[src/rtl/speed_keys.sv]
`default_nettype none
// =============================================================================
// speed_keys : synchronises and debounces the two speed pushbuttons and turns
//              presses into one-cycle faster/slower request pulses.
//              Optional auto-repeat: define SPEED_KEYS_AUTO_REPEAT_EN.
// Revision   : 1.0
// =============================================================================

module speed_keys #(
    parameter int DEBOUNCE_CYCLES = 500000,
    parameter int REPEAT_DELAY    = 25000000,
    parameter int REPEAT_PERIOD   = 5000000
) (
    input  logic clk,
    input  logic reset_n,
    input  logic key_faster_n,
    input  logic key_slower_n,
    output logic faster,
    output logic slower,
    output logic held
);

    localparam int MAX_A = (DEBOUNCE_CYCLES > REPEAT_DELAY) ? DEBOUNCE_CYCLES : REPEAT_DELAY;
    localparam int MAX_P = (MAX_A > REPEAT_PERIOD) ? MAX_A : REPEAT_PERIOD;
    localparam int CW    = (MAX_P > 2) ? $clog2(MAX_P) : 1;

    localparam logic [CW-1:0] DB_LAST = CW'(DEBOUNCE_CYCLES - 1);

    // Bit 0 is the faster key, bit 1 the slower key; 1 = debounced pressed.
    logic [1:0] w_pressed;

    generate
        for (genvar k = 0; k < 2; k++) begin : g_key
            logic          w_raw_n;
            logic          sync1_q;
            logic          sync2_q;
            logic          stable_q;
            logic          stable_d;
            logic [CW-1:0] cnt_q;
            logic [CW-1:0] cnt_d;

            assign w_raw_n = (k == 0) ? key_faster_n : key_slower_n;

            always_comb begin
                stable_d = stable_q;
                cnt_d    = '0;
                if (sync2_q != stable_q) begin
                    if (cnt_q == DB_LAST) begin
                        stable_d = sync2_q;
                    end else begin
                        cnt_d = cnt_q + 1'b1;
                    end
                end
            end

            always_ff @(posedge clk or negedge reset_n) begin
                if (!reset_n) begin
                    sync1_q  <= 1'b1;
                    sync2_q  <= 1'b1;
                    stable_q <= 1'b1;
                    cnt_q    <= '0;
                end else begin
                    sync1_q  <= w_raw_n;
                    sync2_q  <= sync1_q;
                    stable_q <= stable_d;
                    cnt_q    <= cnt_d;
                end
            end

            assign w_pressed[k] = ~stable_q;
        end
    endgenerate

    typedef enum logic [1:0] {
        IDLE    = 2'd0,
        HELD_F  = 2'd1,
        HELD_S  = 2'd2,
        BLOCKED = 2'd3
    } state_t;

    state_t state_q;
    logic   faster_q;
    logic   slower_q;
    logic   held_q;

    logic w_pf;
    logic w_ps;
    logic w_own;
    logic w_other;

    assign w_pf    = w_pressed[0];
    assign w_ps    = w_pressed[1];
    assign w_own   = (state_q == HELD_F) ? w_pf : w_ps;
    assign w_other = (state_q == HELD_F) ? w_ps : w_pf;

`ifdef SPEED_KEYS_AUTO_REPEAT_EN
    localparam logic [CW-1:0] RD_LAST = CW'(REPEAT_DELAY - 1);
    localparam logic [CW-1:0] RP_LAST = CW'(REPEAT_PERIOD - 1);

    logic [CW-1:0] rep_cnt_q;
    logic          rep_first_q;
    logic          w_rep_due;

    // First repeat waits the long delay, later ones the shorter period.
    assign w_rep_due = (rep_cnt_q == (rep_first_q ? RD_LAST : RP_LAST));
`endif

    always_ff @(posedge clk or negedge reset_n) begin
        if (!reset_n) begin
            state_q     <= IDLE;
            faster_q    <= 1'b0;
            slower_q    <= 1'b0;
            held_q      <= 1'b0;
`ifdef SPEED_KEYS_AUTO_REPEAT_EN
            rep_cnt_q   <= '0;
            rep_first_q <= 1'b1;
`endif
        end else begin
            faster_q <= 1'b0;
            slower_q <= 1'b0;
            case (state_q)
                IDLE: begin
                    if (w_pf && w_ps) begin
                        state_q <= BLOCKED;
                        held_q  <= 1'b1;
                    end else if (w_pf || w_ps) begin
                        state_q     <= w_pf ? HELD_F : HELD_S;
                        faster_q    <= w_pf;
                        slower_q    <= w_ps;
                        held_q      <= 1'b1;
`ifdef SPEED_KEYS_AUTO_REPEAT_EN
                        rep_cnt_q   <= '0;
                        rep_first_q <= 1'b1;
`endif
                    end
                end
                HELD_F, HELD_S: begin
                    if (!w_own) begin
                        state_q <= IDLE;
                        held_q  <= 1'b0;
                    end else if (w_other) begin
                        state_q <= BLOCKED;
`ifdef SPEED_KEYS_AUTO_REPEAT_EN
                    end else if (w_rep_due) begin
                        faster_q    <= (state_q == HELD_F);
                        slower_q    <= (state_q == HELD_S);
                        rep_cnt_q   <= '0;
                        rep_first_q <= 1'b0;
                    end else begin
                        rep_cnt_q <= rep_cnt_q + 1'b1;
`endif
                    end
                end
                BLOCKED: begin
                    if (!w_pf && !w_ps) begin
                        state_q <= IDLE;
                        held_q  <= 1'b0;
                    end
                end
                default: begin
                    state_q <= IDLE;
                    held_q  <= 1'b0;
                end
            endcase
        end
    end

    assign faster = faster_q;
    assign slower = slower_q;
    assign held   = held_q;

endmodule

`default_nettype wire

[config.mk]
export PLATFORM = asap7
export DESIGN_NAME = speed_keys
export DESIGN_NICKNAME = d
export VERILOG_FILES = /design/src/rtl/speed_keys.sv
export SDC_FILE = /design/constraint.sdc
export NUM_CORES = 1
export LEC_CHECK = 0
export BUFFER_PORTS_ARGS = -buffer_cell BUFx4_ASAP7_75t_R
export CAP_MARGIN = 15
export CORE_MARGIN = 0.5
export CORE_UTILIZATION = 40
export CORNER = BC
export DETAILED_ROUTE_END_ITERATION = 12
export GPL_ROUTABILITY_DRIVEN = 0
export PLACE_DENSITY = 0.61
export SYNTH_ARGS = -nofsm -noshare
export SYNTH_HDL_FRONTEND = slang
export SYNTH_SLANG_ARGS = --single-unit
[constraint.sdc]
# times in ps, capacitances in fF
create_clock -name clk -period 270 [get_ports clk]
set_input_delay 13.5 -clock clk [delete_from_list [all_inputs] [get_ports clk]]
set_output_delay 13.5 -clock clk [all_outputs]
set_load 10 [all_outputs]
# Word-level counts from Yosys, hierarchy flattened
# Cells that the tools add are included.
[op_classes] add_sub_neg=2 eq_ne=11 muxes=24 bitwise=2 n_reduce_logical=9
[op_table] cell="25-bit 2-to-1 mux" count=4
[op_table] cell="25-bit by 1-bit adder with 25-bit output (second input constant)" count=2
[op_table] cell="25-bit by 19-bit equality test with 1-bit output (second input constant)" count=2
[op_table] cell="1-bit 2-to-1 mux" count=12
[op_table] cell="2-bit 2-to-1 mux" count=6
[op_table] cell="3-bit inequality test (second input constant)" count=2
[op_table] cell="2-bit case mux with 3 select lines" count=1
[op_table] cell="3-bit AND reduction" count=2
[op_table] cell="2-bit equality test (second input constant)" count=2
[op_table] cell="2-bit inequality test (second input constant)" count=2
[op_table] cell="2-bit AND reduction" count=2
[op_table] cell="1-bit case mux with 3 select lines" count=1
[op_table] cell="2-bit by 1-bit equality test with 1-bit output (second input constant)" count=1
[op_table] cell="1-bit logical AND" count=2
[op_table] cell="2-bit zero test" count=1
[op_table] cell="1-bit inequality test" count=2
[op_table] cell="1-bit inverter" count=2
[op_table] cell="2-bit OR reduction" count=1
[op_table] cell="1-bit logical OR" count=1
[totals] register_bits=61 in_bits=4

# Longest topological paths before layout
# Gate-level depths: netlist of run 1.
[depth] ltp_word=5 depth_mapped=7

# Worst setup path before layout of run 1
# No wires, ideal clock.
[synth_timing] path_kind="flip-flop to flip-flop" startpoint="register g_key[1].cnt_q[0]" endpoint="register g_key[1].cnt_q[23]" setup_time_ps=14.6 arrival_time_ps=221.2 required_time_ps=255.4 setup_slack_ps=34.2 path_stages_with_launch=8 path_buffers=2 period_less_slack_ps=235.8 cell_sequence="DFFASRHQNx1 OR5x1 BUFx2 OR4x1 BUFx3 OR4x1 XOR2x2 AND2x4"
[synth_between] elab_chain_cells=3 word_cells_on_any_way=4 classes_between="add/sub (1); eq/ne (1); mux (2)"
[synth_rtl] item="start, declared" line="39" source="logic [CW-1:0] cnt_q;"
[synth_rtl] item="start signal, assigned" line="66" source="cnt_q <= cnt_d;"
[synth_rtl] item="25-bit by 1-bit adder with 25-bit output / 25-bit by 19-bit equality test with 1-bit output (equally long branches)" line="51, 48"
[synth_rtl] item="25-bit 2-to-1 mux (*)" line="48" source="if (cnt_q == DB_LAST) begin"
[synth_rtl] item="25-bit 2-to-1 mux (*)" line="47" source="if (sync2_q != stable_q) begin"
[synth_rtl] item="via g_key[1].cnt_d[23]" line="40" source="logic [CW-1:0] cnt_d;"
# Mark *: on every way through the listed nets, which the timed path passes. The rest lies on a longest branch.
# A chain may end at the register's enable or synchronous reset.

# Worst setup path in the final report of run 1
[layout_timing] startpoint="register g_key[0].cnt_q[0]" endpoint="register g_key[0].cnt_q[20]"
[layout_between] elab_chain_cells=3 word_cells_on_any_way=4 classes_between="add/sub (1); eq/ne (1); mux (2)"
[layout_rtl] item="start, declared" line="39"
[layout_rtl] item="start signal, assigned" line="66"
[layout_rtl] item="25-bit by 1-bit adder with 25-bit output / 25-bit by 19-bit equality test with 1-bit output (equally long branches)" line="51, 48"
[layout_rtl] item="25-bit 2-to-1 mux (*)" line="48"
[layout_rtl] item="25-bit 2-to-1 mux (*)" line="47"
[layout_rtl] item="via g_key[0].cnt_d[20]" line="40"
# Marks and branches as above.

==> summary.md, run 1 <==
| Metric | Value |
|---|---|
| Status | `complete, no violations` |
| Cells after Synth | `267` |
| Relative slew slack | `62.4%` |
| Core Area | `106 um^2` |
| Peak Freq | `4080 MHz` |
| GRT overflow | `0` |
| Postcts setup bufs | `0` |
| Min Tclk post-route | `245 ps` |
| Crit-path max FO | `13` |
| Routed len/inst | `1.49 um` |
| Post-route clock period utilization | `90.7%` |
| Switch share | `30.8%` |
| Top-level port count | `7` |
| M4 wire len | `28 um` |
| Routed WL | `638 um` |
| Clock Skew | `4.40 ps` |
| Clk slew on worst S/H paths | `23 ps` |
| RSZ-0062 raised after global routing | `false` |
| Reg2reg path depth | `5` |
| Sequential group share of total power | `40.1%` |
| Commonest cells after routing, fill and taps aside | `61 x DFFASRHQNx1, 61 x TIEHIx1, 34 x AND3x1` |
| Ratio of cells with drive above 1 in the final layout | `27.0%` |
| Synthesized area per cell | `0.162 um^2` |
| Hold_sp | `key_faster_n` |
| Startpoint Class | `flip-flop` |
| Final hold vios | `0` |
| Logic gate share of total power | `6.4%` |
| Fin util | `47.8%` |
| Initial Util | `40.8%` |
| #FFs+latches synth | `61` |
| Cts bufs inserted | `9` |
| Distinct cells, synth | `34` |
| Htree depth | `3` |
| R2R Path Start | `g_key[0].cnt_q[0]` |
| Required @ worst endpoint | `303 ps` |
| Chip width | `11.4 um` |
| Pint | `355 uW` |
| Power Density | `10200 nW/um^2` |
| Die area | `130 um^2` |
| Hold Path Class | `input pin to flip-flop` |
| Fin. max-slew vios | `0` |
| Die Span Y | `11.4 um` |
| Drt pass-1 iters | `3` |
| First-pass GRT wire length | `1080 um` |
| DP Wirelength | `433 um` |
| CTS root buffer | `BUFx2` |
| Setup tns final | `0 ps` |
| Area delta synth->final | `17.2%` |
| Worst-Margin Slew | `120 ps` |
| Clock buffer depth | `2` |
| # nets final | `351` |
| Post-CTS Resized | `0` |
| Routed Antenna Nets | `0` |
| Worst vdd ir | `4530 uV` |
| Register-to-register setup slack | `25 ps` |
| Iter 0 DRT Violations | `34` |
| Endpoint class of the critical path | `flip-flop` |
| CP arrival | `278 ps` |
| Ant. Diodes | `0` |
| CTS tree | `done` |
| Vias | `2670` |
| I/O Buffers | `6` |
| Total track usage | `6.66%` |
| Critical path type | `flip-flop to flip-flop` |
| Post-synthesis sequential area ratio | `53.6%` |
| P_leak | `0.0231 uW` |
| DRC viols | `0` |
| Hold EP | `g_key[0].sync1_q` |
| Clock Latency Late Sink | `45 ps` |
| Synthesis Warnings | `1` |
| Psw | `158 uW` |
| Worst Hold Depth | `4` |
| Final setup fails | `0` |
| Number of global-route vias before repair | `2444` |
| # rows | `38` |
| Max Cap Viol | `0` |
| FF-to-FF End | `g_key[0].cnt_q[20]` |
| Post-cts hold buffer count | `9` |
| Sink Count | `61` |
| Vias per inst | `6.24` |
| M2 WL | `270 um` |
| Pin count of the biggest net entering global routing | `48` |
| Mapped Area | `43.1 um^2` |
| Clock share of power | `53.5%` |
| M3 WL | `330 um` |
metal layers:
metal  up-vias  track usage, %  part of all wire, %
M1        1031               -                    -
M2        1571            15.1                   42
M3          57            13.6                   52
M4          11            2.50                  4.4
M5           0            1.49                  1.4
M6           0               0                    0
M7           -               0                    0
registers in the layout, indices dropped and copies added (netlist names):
register        flops
held                1
faster              1
state_q             2
g_key.stable_q      2
slower              1
g_key.sync2_q       2
g_key.cnt_q        50
g_key.sync1_q       2
synthesized netlist by cell type (all sizes together):
library cell / count / area (um^2)
TIEHI: 1 / 0.0437
XOR2: 10 / 1.60
AND4: 5 / 0.510
AOI211: 1 / 0.175
AO222: 1 / 0.175
OA211: 1 / 0.117
OR4: 10 / 1.06
BUF: 9 / 0.758
AND5: 5 / 0.583
NOR2: 3 / 0.262
OR3: 15 / 1.46
OR2: 12 / 1.11
XNOR2: 3 / 0.481
AND2: 16 / 1.46
AO21: 2 / 0.175
NAND3: 1 / 0.160
NAND2: 29 / 2.54
DFFASRHQN: 61 / 23.1
OA22: 1 / 0.146
OA21: 6 / 0.612
OR5: 8 / 0.933
NOR3: 1 / 0.160
AOI21: 2 / 0.233
INV: 16 / 0.700
OAI21: 10 / 1.17
AND3: 38 / 3.38
worst max path at each step:
stage	slack [ps]	cells after the start	end	from
CTS	26	5	g_key[0].cnt_q[20]	g_key[0].cnt_q[0]
global route	20	5	g_key[0].cnt_q[20]	g_key[0].cnt_q[0]
global placement	32	5	g_key[0].cnt_q[20]	g_key[0].cnt_q[0]
detailed placement	30	5	g_key[0].cnt_q[20]	g_key[0].cnt_q[0]
floorplan	34	7	g_key[1].cnt_q[23]	g_key[1].cnt_q[0]
finish	25	5	g_key[0].cnt_q[20]	g_key[0].cnt_q[0]
per-stage QoR:
stage	hold WS, ps	power, uW	area, um^2	instances	worst slack (ps)
floorplan	-12.3	233	45.8	327	34.2
global placement	19.7	242	48.0	402	32.4
detailed placement	19.8	242	48.0	402	29.6
CTS	3.83	520	50.5	427	26.5
global route	1.39	531	50.5	428	20.1
finish	5.53	513	50.5	428	25.0
logic make-up (layout without fill, tap and decap cells):
kind of cell / Yosys count / in the layout / synth area share (%)
AO/OA/AOI/OAI: 24 / 24 / 6.49
AND/OR/NAND/NOR: 143 / 143 / 31.6
buffers and inverters: 25 / 50 / 3.38
other: 1 / 61 / 0.101
XOR/XNOR: 13 / 13 / 4.83
flip-flops: 61 / 61 / 53.6
cell type report:
| type | count | area (um^2) |
|---|---|---|
| Clock buffer | 13 | 1.53 |
| Fill cell | 506 | 55.3 |
| Timing Repair Buffer | 18 | 1.52 |
| Sequential cell | 61 | 23.1 |
| Tie cell | 61 | 2.67 |
| Multi-Input combinational cell | 180 | 18.5 |
| Clock inverter | 3 | 0.277 |
| Inverter | 16 | 0.700 |
| Tap cell | 76 | 2.22 |
power groups by stage:
stage / Clock (uW) / Sequential, uW / Combinational, uW
after global placement: 0 / 213 / 29.7
after global routing: 290 / 206 / 35.1
after detailed placement: 0 / 213 / 29.6
after CTS: 281 / 206 / 32.6
final: 275 / 206 / 32.9
after floorplan: 0 / 212 / 20.6
worst max-delay path, cell delays in order, from the launching register on:
cell,delay (ps)
DFFASRHQNx1,56
OR5x1,40
OR4x2,48
OR5x1,45
XOR2x2,28
AND2x2,14
No activity file was read; power rests on OpenSTA's default activity.
==> inputs of run 2 (changes only) <==
Settings changed: BUFFER_PORTS_ARGS -buffer_cell BUFx4_ASAP7_75t_R to default, DONT_BUFFER_PORTS from default to 1, PLACE_DENSITY 0.61 to 0.63.
Clock period 270 ps to 200 ps, I/O delays scaled along.
==> run 2 against run 1 <==
  * The flow now finishes with violations (negative setup slack)
  * Design area is 11% higher
  * Flip-flop and latch count stayed put
  * Non-clock buffer count is 58 higher
  * Via count is 7.8% higher
  * First-iteration DRC count is 120% higher
  * Clock skew is 0.81 ps lower
  * Cell count is 13% higher
  * Combinational power is 62% higher
  * Highest routed layer unchanged
  * Global-route usage is 0.72 points higher
==> summary.md, run 2 (same netlist as run 1, synthesis figures left out) <==
| Metric | Value |
|---|---|
| Hold Path Class | `input pin to async pin (was input pin to flip-flop)` |
| Psw | `208 uW (was 158 uW)` |
| Critical path type | `flip-flop to flip-flop (unchanged)` |
| CTS root buffer | `BUFx2 (unchanged)` |
| Pint | `458 uW (was 355 uW)` |
| DRC viols | `0 (unchanged)` |
| Top-level port count | `7 (unchanged)` |
| Power Density | `11900 nW/um^2 (was 10200 nW/um^2)` |
| Initial Util | `40.8% (unchanged)` |
| Required @ worst endpoint | `233 ps (was 303 ps)` |
| Final Power | `667 uW (was 513 uW)` |
| Ratio of cells with drive above 1 in the final layout | `37.9% (was 27.0%)` |
| Cts bufs inserted | `9 (unchanged)` |
| Ant. Diodes | `0 (unchanged)` |
| Commonest cells after routing, fill and taps aside | `61 x DFFASRHQNx1, 61 x TIEHIx1, 60 x BUFx3 (was 61 x DFFASRHQNx1, 61 x TIEHIx1, 34 x AND3x1)` |
| Area delta synth->final | `29.7% (was 17.2%)` |
| Number of global-route vias before repair | `2710 (was 2444)` |
| P_leak | `0.0328 uW (was 0.0231 uW)` |
| Vias | `2878 (was 2670)` |
| Core Area | `106 um^2 (unchanged)` |
| Peak Freq | `4690 MHz (was 4080 MHz)` |
| Htree depth | `3 (unchanged)` |
| Status | `finished with violations (was complete, no violations)` |
| M2 Use GR | `16.1% (was 15.1%)` |
| Max Cap Viol | `0 (unchanged)` |
| Routed Antenna Nets | `0 (unchanged)` |
| Drt pass-1 iters | `2 (was 3)` |
| First-pass GRT wire length | `1190 um (was 1080 um)` |
| Sink Count | `61 (unchanged)` |
| Routed len/inst | `1.46 um (was 1.49 um)` |
| Fin. max-slew vios | `0 (unchanged)` |
| GRT M4 Usage | `2.14% (was 2.50%)` |
| Worst-Margin Slew | `204 ps (was 120 ps)` |
| Endpoint class of the critical path | `flip-flop (unchanged)` |
| Final hold vios | `0 (unchanged)` |
| Min Tclk post-route | `213 ps (was 245 ps)` |
| Vias per inst | `5.93 (was 6.24)` |
| Worst vdd ir | `5250 uV (was 4530 uV)` |
| M3 Track Usage GR | `15.9% (was 13.6%)` |
| Crit-path max FO | `6 (was 13)` |
| Final setup fails | `20 (was 0)` |
| Sequential group share of total power | `41.3% (was 40.1%)` |
| Clk slew on worst S/H paths | `23 ps (about the same)` |
| DP Wirelength | `495 um (was 433 um)` |
| Violated checks | `negative setup slack` |
| Setup ws final | `-13.4 ps (was 25.0 ps)` |
| I/O Buffers | `0 (was 6)` |
| Chip width | `11.4 um (unchanged)` |
| Fin util | `52.9% (was 47.8%)` |
| CTS tree | `done (unchanged)` |
| Post-route clock period utilization | `107% (was 90.7%)` |
| Fin Hold WS | `4.53 ps (was 5.53 ps)` |
| Dpl ws | `-13.5 ps (was 29.6 ps)` |
| GRT overflow | `0 (unchanged)` |
| Die Span Y | `11.4 um (unchanged)` |
| Gr busiest metal | `M2 (unchanged)` |
| Total track usage | `7.38% (was 6.66%)` |
| Relative slew slack | `36.1% (was 62.4%)` |
| Switch share | `31.3% (was 30.8%)` |
| Clock Skew | `3.60 ps (was 4.40 ps)` |
| Reg with most FFs | `g_key.cnt_q (unchanged)` |
| # nets final | `409 (was 351)` |
| CP arrival | `246 ps (was 278 ps)` |
| Routed WL | `710 um (was 638 um)` |
| RSZ-0062 raised after global routing | `true (was false)` |
| Iter 0 DRT Violations | `74 (was 34)` |
| Clock Latency Late Sink | `45 ps (about the same)` |
| Clock share of power | `50.7% (was 53.5%)` |
| Reg2reg path depth | `5 (unchanged)` |
| Startpoint Class | `flip-flop (unchanged)` |
| Logic gate share of total power | `8.0% (was 6.4%)` |
| Pin count of the biggest net entering global routing | `62 (was 48)` |
| Die area | `130 um^2 (unchanged)` |
| # rows | `38 (unchanged)` |
| Clock buffer depth | `2 (unchanged)` |
| Max reg flops | `50 (unchanged)` |
[run 2: cell types whose count changed in the layout (fill, tap and decap cells not counted), sizes merged]
cell / previous run / this run
BUF: 31 / 89
INV: 19 / 18
[run 2: final cells by class]
type	count	area (um^2)
clock buffers	13	1.41
clock inverters	2	0.175
fillers	522	49.9
inverters	16	0.700
multi-input cells	180	18.9
flip-flops and latches	61	23.1
well taps	76	2.22
tie cells	61	2.67
repair buffers	76	6.78
[run 2: per-layer routing]
layer  up-vias  wire length [um]
M3         102               381
M1        1146                 -
M2        1618               276
M6           0                 0
M5           0                13
M4          12                39
M7           -                 0
[run 2: worst paths after layout]
| kind | from | end | slack [ps] |
|---|---|---|---|
| max | g_key[0].cnt_q[4] | g_key[0].cnt_q[20] | -13 |
| min | reset_n | g_key[0].cnt_q[8] | 5 |
| max reg2reg | g_key[0].cnt_q[4] | g_key[0].cnt_q[20] | -13 |
| min reg2reg | g_key[0].sync1_q | g_key[0].sync2_q | 30 |
| max in group asynchronous | reset_n | g_key[0].stable_q | 119 |
| min in group clk | key_slower_n | g_key[1].sync1_q | 9 |
[run 2: worst max-delay path: stages (launching register included)]
cell	delay [ps]
DFFASRHQNx1	45
OR5x1	37
OR4x2	40
OR5x1	38
XOR2x2	27
AND2x2	14
[run 2: timing repair]
action                     4_1_cts  5_1_grt
gates cloned                     0        0
setup endpoints to repair       24       27
hold endpoints to repair        63        0
resized for setup                7        2
hold buffers                    11        0
setup buffers                   10        1
pin swaps                       17        3
[run 2: per-stage QoR]
step	setup TNS (ps)	std cells	cell area, um^2
3_3_place_gp	-89.9	448	52.2
4_1_cts	-141	484	55.8
5_1_grt	-225	485	55.9
2_1_floorplan	-382	327	46.0
3_5_place_dp	-104	448	52.2
6_report	-130	485	55.9
[run 2: power groups by stage]
stage	clock network (uW)	logic, uW	registers [uW]
detailed placement	0	38.2	284
CTS	340	53.3	275
floorplan	0	27.7	287
global placement	0	38.0	284
global route	355	56.9	275
finish	338	53.3	275
==> inputs of run 3 (changes only) <==
Settings changed: PLACE_DENSITY 0.63 to 0.61.
Clock period 200 ps to 270 ps, I/O delays scaled along.
==> run 3 against run 2 <==
  * Die area is the same
  * Routed wire length shrank 8.3%
  * Critical endpoint unchanged
  * Cell count down 13%
  * Fmax fell by 13%
  * Combinational power fell by 41%
  * Register-to-register slack gained 38 ps
  * The run now ends clean
==> summary.md, run 3 (same netlist as run 1, synthesis figures left out) <==
| Metric | Value |
|---|---|
| Status | `complete, no violations (was finished with violations)` |
| Most used cell, CP | `OR5x1 (unchanged)` |
| Worst vdd ir | `4380 uV (was 5250 uV)` |
| Cts bufs inserted | `9 (unchanged)` |
| Endpoint class of the critical path | `flip-flop (unchanged)` |
| M3 WL | `332 um (was 381 um)` |
| Peak Freq | `4070 MHz (was 4690 MHz)` |
| Pint | `347 uW (was 458 uW)` |
| First-pass GRT wire length | `1110 um (was 1190 um)` |
| CTS tree | `done (unchanged)` |
| Critical path type | `flip-flop to flip-flop (unchanged)` |
| Ant. Diodes | `0 (unchanged)` |
| Reg with most FFs | `g_key.cnt_q (unchanged)` |
| Routed WL | `651 um (was 710 um)` |
| Routed len/inst | `1.54 um (was 1.46 um)` |
| Fin util | `47.1% (was 52.9%)` |
| R2R Path Start | `g_key[0].cnt_q[0] (was g_key[0].cnt_q[4])` |
| Total track usage | `6.88% (was 7.38%)` |
| Required @ worst endpoint | `302 ps (was 233 ps)` |
| I/O Buffers | `0 (unchanged)` |
| Core Area | `106 um^2 (unchanged)` |
| Postcts setup bufs | `0 (was 10)` |
| Chip width | `11.4 um (unchanged)` |
| Clock Skew | `4.45 ps (was 3.60 ps)` |
| Hold Path Class | `input pin to async pin (unchanged)` |
| M2 WL | `266 um (was 276 um)` |
| Ratio of cells with drive above 1 in the final layout | `25.9% (was 37.9%)` |
| Number of global-route vias before repair | `2444 (was 2710)` |
| Final setup fails | `0 (was 20)` |
| RSZ-0062 raised after global routing | `false (was true)` |
| Worst-Margin Slew | `213 ps (was 204 ps)` |
| Cell count after placement | `396 (was 448)` |
| Switch share | `30.3% (was 31.3%)` |
| Post-CTS Resized | `0 (was 7)` |
| Critical Path, Cell by Cell | `OR5x1 -> OR4x2 -> OR5x1 -> XOR2x2 -> AND2x2 (unchanged)` |
| Logic gate share of total power | `6.3% (was 8.0%)` |
| Clock share of power | `52.3% (was 50.7%)` |
| Initial Util | `40.8% (unchanged)` |
| DRC viols | `0 (unchanged)` |
| CTS root buffer | `BUFx2 (unchanged)` |
| Area delta synth->final | `15.7% (was 29.7%)` |
| Drt pass-1 iters | `3 (was 2)` |
| Routed Antenna Nets | `0 (unchanged)` |
| Crit. Startpoint | `g_key[0].cnt_q[0] (was g_key[0].cnt_q[4])` |
| DP Wirelength | `441 um (was 495 um)` |
| Clk slew on worst S/H paths | `24 ps (was 23 ps)` |
| Die Span Y | `11.4 um (unchanged)` |
| Sink Count | `61 (unchanged)` |
| Post-cts hold buffer count | `11 (unchanged)` |
| Vias | `2613 (was 2878)` |
| Vias per inst | `6.18 (was 5.93)` |
| Relative slew slack | `33.3% (was 36.1%)` |
| M4 wire len | `43 um (was 39 um)` |
| Commonest cells after routing, fill and taps aside | `61 x DFFASRHQNx1, 61 x TIEHIx1, 34 x AND3x1 (was 61 x DFFASRHQNx1, 61 x TIEHIx1, 60 x BUFx3)` |
| Iter 0 DRT Violations | `51 (was 74)` |
| Max incr delay on CP | `56 ps (was 45 ps)` |
| Clock Latency Late Sink | `46 ps (was 45 ps)` |
| Die area | `130 um^2 (unchanged)` |
| Post-route clock period utilization | `90.9% (was 107%)` |
| P_leak | `0.0224 uW (was 0.0328 uW)` |
| Max Cap Viol | `0 (unchanged)` |
| # nets final | `346 (was 409)` |
| Clock buffer depth | `2 (unchanged)` |
| Fin. max-slew vios | `0 (unchanged)` |
| CP Buf/Inv Count | `0 (unchanged)` |
| Setup tns final | `0 ps (was -130 ps)` |
| Power Density | `9980 nW/um^2 (was 11900 nW/um^2)` |
| Crit-path max FO | `13 (was 6)` |
| CP arrival | `278 ps (was 246 ps)` |
| Psw | `151 uW (was 208 uW)` |
| Sequential group share of total power | `41.4% (was 41.3%)` |
| Max reg flops | `50 (unchanged)` |
| GRT overflow | `0 (unchanged)` |
| # rows | `38 (unchanged)` |
| Non-Filler Instances | `423 (was 485)` |
| Final hold vios | `0 (unchanged)` |
| Delay-heaviest family, CP | `simple AND/OR/NAND/NOR gates (unchanged)` |
| Min Tclk post-route | `245 ps (was 213 ps)` |
| Startpoint Class | `flip-flop (unchanged)` |
| Worst path slowest cell | `DFFASRHQNx1 (unchanged)` |
| Htree depth | `3 (unchanged)` |
| Top-level port count | `7 (unchanged)` |
| Pin count of the biggest net entering global routing | `62 (unchanged)` |
[run 3: final timing paths]
check	to	slack (ps)	cells after the start
setup / recovery	g_key[0].cnt_q[20]	25	5
hold reg to reg	g_key[0].sync2_q	28	1
max in group asynchronous	g_key[1].sync1_q	181	1
min in group clk	g_key[1].sync1_q	12	5
setup reg to reg	g_key[0].cnt_q[20]	25	5
hold / removal	g_key[0].cnt_q[6]	1	1
[run 3: power groups by stage]
stage          logic, uW  clock network (uW)  registers [uW]
3_3_place_gp        21.4                   0             213
3_5_place_dp        21.3                   0             213
2_1_floorplan       20.6                   0             212
6_report            31.4                 260             206
5_1_grt             33.7                 276             206
4_1_cts             31.6                 266             206
[run 3: layout make-up]
class	instances	area, um^2
Timing Repair Buffer	13	0.977
Inverter	16	0.700
Tie cell	61	2.67
Sequential cell	61	23.1
Clock inverter	2	0.146
Fill cell	520	55.9
Tap cell	76	2.22
Multi-Input combinational cell	180	18.5
Clock buffer	14	1.55
[run 3: metrics by stage]
| step | hold slack, ps | worst slack (ps) | instance area [um^2] | power, uW |
|---|---|---|---|---|
| 3_3_place_gp | -0.0762 | 32.1 | 47.4 | 234 |
| 3_5_place_dp | -1.98 | 28.6 | 47.4 | 234 |
| 6_report | 1.30 | 24.5 | 49.9 | 498 |
| 5_1_grt | 4.74 | 19.5 | 49.9 | 516 |
| 2_1_floorplan | -12.3 | 34.2 | 45.8 | 233 |
| 4_1_cts | 8.30 | 25.6 | 49.9 | 503 |
[run 3: layer usage]
layer	up-vias	global-route usage (%)	share of wire, %
M1	1021	-	-
M2	1486	14.9	41
M3	92	14.0	51
M4	14	3.36	6.6
M5	0	1.49	1.2
M6	0	0	0
M7	-	0	0
